### config.mk
export PLATFORM = asap7
export DESIGN_NAME = peak_window_reader
export DESIGN_NICKNAME = d
export VERILOG_FILES = /design/src/rtl/peak_window_reader.sv
export SDC_FILE = /design/constraint.sdc
export NUM_CORES = 1
export LEC_CHECK = 0
export BUFFER_PORTS_ARGS = -buffer_cell BUFx2_ASAP7_75t_R
export CAP_MARGIN = 15
export CORE_ASPECT_RATIO = 1.5
export CORE_MARGIN = 0.75
export CORE_UTILIZATION = 45
export CORNER = TC
export DETAILED_ROUTE_END_ITERATION = 12
export PLACE_DENSITY = 0.65
export SYNTH_ARGS = -nofsm -noshare
export SYNTH_HDL_FRONTEND = slang
export SYNTH_SLANG_ARGS = --single-unit
### constraint.sdc
# times in ps, capacitances in fF
create_clock -name i_clk -period 990 [get_ports i_clk]
set_clock_uncertainty 5 [all_clocks]
set_input_delay 148.5 -clock i_clk [delete_from_list [all_inputs] [get_ports i_clk]]
set_output_delay 148.5 -clock i_clk [all_outputs]
set_load 2 [all_outputs]
### src/rtl/peak_window_reader.sv
// Reduces a framed, signed sample stream to one peak event per window.
// Each event reports the peak value, the peak's offset and the window length, then holds off for REFRACTORY samples.
//   state   | meaning
//   IDLE    | waiting for a rising edge on i_signal_valid
//   SEARCH  | inside a window, tracking the maximum sample and its offset
//   REFRACT | hold-off after a reported peak; framing is ignored
module peak_window_reader #(
  parameter int DATA_WIDTH = 11,
  parameter int IDX_WIDTH  = 16,
  parameter int REFRACTORY = 72
) (
  input  logic                         i_clk,
  input  logic                         i_rst,
  input  logic                         i_ce,
  input  logic signed [DATA_WIDTH-1:0] i_signal,
  input  logic                         i_signal_valid,
  input  logic signed [DATA_WIDTH-1:0] i_threshold,
  output logic signed [DATA_WIDTH-1:0] o_peak_value,
  output logic        [IDX_WIDTH-1:0]  o_peak_index,
  output logic        [IDX_WIDTH-1:0]  o_peak_len,
  output logic                         o_peak_valid,
  output logic                         o_peak_drop,
  output logic                         o_busy
);

  typedef enum logic [1:0] {IDLE, SEARCH, REFRACT} state_t;

  localparam int RW = (REFRACTORY > 0) ? $clog2(REFRACTORY + 1) : 1;
  localparam logic [IDX_WIDTH-1:0] IDX_MAX = '1;

  state_t                       state_q, state_d;
  logic                         prev_valid;
  logic signed [DATA_WIDTH-1:0] max_q;
  logic        [IDX_WIDTH-1:0]  idx_q, len_q;
  logic        [RW-1:0]         refr_q;
  logic                         start, grow, fire, drop;

  always_ff @(posedge i_clk or posedge i_rst) begin
    if (i_rst) state_q <= IDLE;
    else       state_q <= state_d;
  end

  always_comb begin
    state_d = state_q;
    start   = 1'b0;
    grow    = 1'b0;
    fire    = 1'b0;
    drop    = 1'b0;
    if (i_ce) begin
      case (state_q)
        IDLE: begin
          if (i_signal_valid && !prev_valid) begin
            start   = 1'b1;
            state_d = SEARCH;
          end
        end
        SEARCH: begin
          if (i_signal_valid) begin
            grow = 1'b1;
          end else if (max_q >= i_threshold) begin
            fire    = 1'b1;
            state_d = (REFRACTORY > 0) ? REFRACT : IDLE;
          end else begin
            drop    = 1'b1;
            state_d = IDLE;
          end
        end
        REFRACT: begin
          if (refr_q == RW'(1)) state_d = IDLE;
        end
        default: state_d = IDLE;
      endcase
    end
  end

  always_ff @(posedge i_clk or posedge i_rst) begin
    if (i_rst) begin
      prev_valid   <= 1'b0;
      max_q        <= '0;
      idx_q        <= '0;
      len_q        <= '0;
      refr_q       <= '0;
      o_peak_value <= '0;
      o_peak_index <= '0;
      o_peak_len   <= '0;
      o_peak_valid <= 1'b0;
      o_peak_drop  <= 1'b0;
    end else begin
      o_peak_valid <= fire;
      o_peak_drop  <= drop;
      // prev_valid keeps tracking in every state so REFRACT can mask a held-high window
      if (i_ce) prev_valid <= i_signal_valid;
      if (start) begin
        max_q <= i_signal;
        idx_q <= '0;
        len_q <= IDX_WIDTH'(1);
      end
      if (grow) begin
        if (len_q != IDX_MAX) len_q <= len_q + IDX_WIDTH'(1);
        if (i_signal > max_q) begin
          max_q <= i_signal;
          idx_q <= len_q;
        end
      end
      if (fire || drop) begin
        o_peak_value <= max_q;
        o_peak_index <= idx_q;
        o_peak_len   <= len_q;
      end
      if (fire)                               refr_q <= RW'(REFRACTORY);
      else if (i_ce && state_q == REFRACT)    refr_q <= refr_q - RW'(1);
    end
  end

  assign o_busy = (state_q == REFRACT);

endmodule

==> qor.yml, run 1 <==
worst_setup_path:
  startpoint: "i_signal[3]"
  r2r_setup_slack_ps: 554
  worstPathRequired_ps: 1032
  critPathArrivalTime_ps: 488
  end_kind: "register"
  path_max_fanout: 27
  worst_r2r_path_depth: 6
  timing.rr.end: "max_q[5]"
  crit_end: "max_q[2]"
  critPathLaunchType: "input port"
  worst-setup-path-type: "in2reg"
  worstReg2RegStart: "max_q[3]"
cts:
  clock-root-buffer: "BUFx4"
  cts-buffers-inserted: 9
  post-cts-setup-buffers: 0
  holdBufCountCts: 0
  path_clk_slew_ps: 28
  htree_levels: 3
  cts_tree: "done"
  clk_latency_ps: 67
  cts_sinks: 98
  cts_resized: 0
  clock_path_buffers: 2
layout:
  area_delta_synth_final_pct: 16.8
  multiInputGateArea_um2: 27.6
  drive_above_1_share_pct: 32.0
  num-fill-cells: 832
  utilization_pct: 53.5
  num-nets-final: 640
  final_area_um2: 82.6
  diodes: 0
  regArea_um2: 37.1
logic_synthesis:
  ys_seq_elements: 98
  yosys_warnings: 1
  synthCells: 463
  ys_types: 39
  syn_area_um2: 70.7
  synth.top_cell.area_share_pct: 52.5
  ys_seq_area_share_pct: 52.5
  syn_area_per_cell_um2: 0.153
  yosysTopAreaCell: "DFFASRHQNx1"
  synth_area_leaders: "DFFASRHQNx1 (53%), OA21x2 (7.1%), NAND2x1 (6.7%)"
floorplanning:
  start_util_pct: 45.8
  die_area_um2: 198
  coreArea_um2: 154
  dieWidth_um: 11.7
  rows: 56
  io_pins: 72
  die_y_um: 16.9
detailed_routing:
  wl_mm: 1.27
  ant_nets: 0
  first_pass_iters: 4
  drc: 0
  num_vias: 4639
  drtIter0Drc: 139
  wl_per_cell_um: 1.74
  vias_per_cell: 6.35
pwr:
  share_comb_of_total_power_pct: 39.9
  p_leak_nw: 51.2
  swShare_pct: 36.2
  p_int_w: 0.000303
  ir_worst_vdd_mv: 1.58
  power-per-cell-area_mw_per_mm2: 5740
  seqPwrFrac_pct: 46.5
  clockPowerShare_pct: 13.7
  p_switching_w: 0.000172
timing:
  fmax_ghz: 2.25
  fin_crit_sh_pct: 45.0
  finalHoldViolCount: 0
  fin_setup_tns_ps: 0
  drv_slew: 0
  min_period_ps: 445
  whs_ps: 54.0
  worst_slew_pin_slew_ps: 279
  rsz0062_at_grt: "false"
  finalSetupViolCount: 0
  relSlewSlack_pct: 12.8
global_routing:
  grt_overflow: 0
  grt_pass1_vias: 4368
  track_usage_pct: 8.08
  grt_max_degree: 81
  grt_pass1_wl_mm: 2.07
place:
  place_congestion: 0.537
  dp_hpwl_um: 894
  placed_area_um2: 81.0
  portBuffers: 71
outcome:
  status: "finished clean"
worst_hold_path:
  hold_class: "reg2reg"
job:
  cap_violations: 0
==> cells in the final DEF, fill, tap and decap left out, drive strengths merged, types with 8 or more instances in the layout <==
cell,Yosys,routed
AND3,12,12
AO21,20,20
BUF,30,84
DFFASRHQN,98,98
INV,75,80
NAND2,54,54
NOR2,8,8
OA21,49,49
OA211,19,19
OAI21,8,8
OAI22,19,19
OR3,8,8
TIEHI,1,98
==> cells in the mapped netlist, drive strengths merged <==
master and instances:
AND2 7, AO32 1, AO21 20, XNOR2 7, DFFASRHQN 98, INV 75, NOR2 8, OA222 1
BUF 30, OAI22 19, XOR2 2, OR3 8, OR4 6, AOI211 1, AO22 7, OA21 49
AOI21 4, OR2 6, OAI21 8, AO221 2, AND4 6, OA211 19, AND3 12, TIEHI 1
NAND2 54, MAJ 1, OA22 5, AOI22 2, OR5 4
==> final cells by class <==
| cell class | instances | share of cell area, % |
|---|---|---|
| clock buffers | 11 | 1.45 |
| clock inverters | 5 | 0.547 |
| inverters | 75 | 4.01 |
| multi-input cells | 259 | 33.4 |
| flip-flops and latches | 98 | 45.0 |
| well taps | 112 | 3.95 |
| tie cells | 98 | 5.19 |
| repair buffers | 73 | 6.48 |
==> worst min-delay path by stage <==
| stage | cells past startpoint | slack (ps) | start | to |
|---|---|---|---|---|
| floorplan | 1 | 52 | idx_q[10] | idx_q[10] |
| global placement | 1 | 55 | idx_q[15] | idx_q[15] |
| detailed placement | 1 | 55 | idx_q[7] | idx_q[7] |
| CTS | 1 | 54 | idx_q[10] | idx_q[10] |
| global route | 1 | 55 | idx_q[14] | idx_q[14] |
| finish | 1 | 54 | idx_q[6] | idx_q[6] |
==> worst max-delay path, cell delays in order <==
cell     delay (ps)
BUFx2            19
XNOR2x2          36
OR4x1            37
OA211x2          33
OA211x2          49
OAI21x1         118
AO21x1           43
==> kinds of logic (layout without fill, tap and decap cells) <==
family                     count (synthesis)  after routing  synth area share, %
other                                      1             98               0.0618
xor gates and xnor gates                   9              9                 2.06
and+or+nand+nor                          111            111                 14.3
DFF                                       98             98                 52.5
buffers and inverters                    105            164                 8.39
adders and majority gates                  1              1                0.186
AOI/OAI and AO/OA                        138            138                 22.5
==> per-layer routing <==
metal	global-route usage [%]	wire length, um	vias up
M1	-	-	1746
M2	17.7	468	2640
M3	17.0	682	208
M4	2.66	78	45
M5	2.22	40	0
M6	0	0	0
M7	0	0	-
==> through the flow <==
step	instances	total power [W]	worst slack (ps)
6_report	731	0.000474	545
5_1_grt	731	0.000492	540
4_1_cts	731	0.000477	542
3_5_place_dp	715	0.000414	476
3_3_place_gp	715	0.000412	479
2_1_floorplan	560	0.000370	577
==> power groups by stage <==
stage | combinational, W | clock [W] | sequential (W)
after floorplan | 0.000158 | 0 | 0.000212
after global placement | 0.000188 | 0 | 0.000224
after detailed placement | 0.000190 | 0 | 0.000224
after CTS | 0.000191 | 0.0000658 | 0.000221
after global routing | 0.000199 | 0.0000694 | 0.000224
final | 0.000189 | 0.0000648 | 0.000220
==> state kept, by name, indices dropped and copies added (netlist names) <==
signal	flops
o_peak_index	16
o_peak_drop	1
idx_q	16
o_peak_value	11
state_q	2
o_peak_len	16
refr_q	7
len_q	16
prev_valid	1
max_q	11
o_peak_valid	1
No activity file was read; power rests on OpenSTA's default activity.
==> run 2, diff against run 1 <==
clock period = 460 ps   (was 990 ps; I/O delays follow)
==> qor.yml, run 2 (same netlist as run 1, synthesis figures left out) <==
pwr:
  p_leak_nw: 52.5
  p_total_w: 0.00103
  power-per-cell-area_mw_per_mm2: 12400
  ir_worst_vdd_mv: 4.23
floorplanning:
  die_y_um: 16.9
  rows: 56
  coreArea_um2: 154
  io_pins: 72
  die_area_um2: 198
  dieWidth_um: 11.7
  start_util_pct: 45.8
global_routing:
  grt_pass1_wl_mm: 2.11
  grt_pass1_vias: 4466
  grt_overflow: 0
  grt_max_degree: 80
  track_usage_pct: 8.15
place:
  pre_cts_ws_ps: 69.8
  placed_area_um2: 81.4
  place_congestion: 0.551
  portBuffers: 71
  dp_hpwl_um: 910
worst_setup_path:
  crit_slowest_cell: "DFFASRHQNx1"
  cp_cell_sequence: "OR5x1, OR5x2, OAI21x1, OR3x2, XNOR2x2, NOR2x1"
  worst_r2r_path_depth: 6
  worst-setup-path-type: "reg2reg"
  max_stage_delay_ps: 92
  worstPathRequired_ps: 504
  end_kind: "register"
  critPathLaunchType: "register"
  timing.rr.end: "len_q[2]"
  worstReg2RegStart: "len_q[0]"
  r2r_setup_slack_ps: 62
  path_max_fanout: 15
  critPathArrivalTime_ps: 442
cts:
  cts_resized: 0
  clock-root-buffer: "BUFx4"
  holdBufCountCts: 0
  cts-buffers-inserted: 9
  post-cts-setup-buffers: 0
  htree_levels: 3
  clk_latency_ps: 67
  cts_tree: "done"
  clock_path_buffers: 2
  cts_sinks: 98
  path_clk_slew_ps: 27
layout:
  num-fill-cells: 841
  diodes: 0
  area_delta_synth_final_pct: 17.6
  mostFrequentLayoutCells: "DFFASRHQNx1 (98), TIEHIx1 (98), INVx1 (74)"
  final_area_um2: 83.2
  drive_above_1_share_pct: 32.1
  num-nets-final: 642
timing:
  fin_crit_sh_pct: 86.6
  min_period_ps: 398
  fin_setup_tns_ps: 0
  rsz0062_at_grt: "false"
  finalHoldViolCount: 0
  relSlewSlack_pct: 35.4
  finalSetupViolCount: 0
  drv_slew: 0
  timing.final.ws_setup_ps: 61.7
  worst_slew_pin_slew_ps: 207
  fmax_ghz: 2.51
worst_hold_path:
  hp-start: "i_ce"
  holdPathEnd: "state_q[0]"
  whs_path_depth: 2
  hold_class: "in2reg"
job:
  cap_violations: 0
detailed_routing:
  vias_per_cell: 6.37
  wl_per_cell_um: 1.74
  ant_nets: 0
  wl_mm: 1.27
  first_pass_iters: 3
  drc: 0
  drtIter0Drc: 159
  num_vias: 4666
outcome:
  status: "finished clean"
run 2: worst max path at each step:
stage | startpoint | endpoint | slack, ps | depth (start not counted)
after floorplan | max_q[3] | idx_q[10] | 122 | 8
after global placement | len_q[2] | len_q[2] | 78 | 6
after detailed placement | len_q[0] | len_q[2] | 70 | 6
after CTS | len_q[0] | len_q[2] | 66 | 6
after global routing | len_q[0] | len_q[2] | 55 | 6
final | len_q[0] | len_q[2] | 62 | 6
run 2: critical path: cells and delay by family, from the launching register on:
family,cells,cell delay [ps]
compound gates,1,61
xor+xnor,1,38
flops,1,92
simple gates,4,183
run 2: per-stage QoR:
stage	util [%]	hold WS, ps	cells
after floorplan	-	52.5	560
after global placement	52.8	54.8	717
after detailed placement	52.8	54.6	717
after CTS	53.9	16.4	732
after global routing	53.9	16.2	732
final	53.9	19.1	732
run 2: report_power, final:
part	internal [W]	total, W	switching, W
clock network	0.0000640	0.000146	0.0000822
logic	0.000218	0.000409	0.000191
registers	0.000381	0.000474	0.0000929
run 2: final cells by class:
class | count | area (um^2) | area share, %
clock buffers | 12 | 1.50 | 1.81
inverters | 75 | 3.31 | 3.98
tie cells | 98 | 4.29 | 5.15
repair buffers | 75 | 5.82 | 6.99
well taps | 112 | 3.27 | 3.93
flip-flops and latches | 98 | 37.1 | 44.7
clock inverters | 3 | 0.248 | 0.298
multi-input cells | 259 | 27.6 | 33.2
run 2: routing by layer:
layer | wire, um | vias up | track usage, %
M5 | 39 | 0 | 2.29
M4 | 84 | 48 | 2.25
M7 | 0 | - | 0
M3 | 689 | 202 | 17.8
M6 | 0 | 0 | 0
M2 | 460 | 2668 | 17.4
M1 | - | 1748 | -
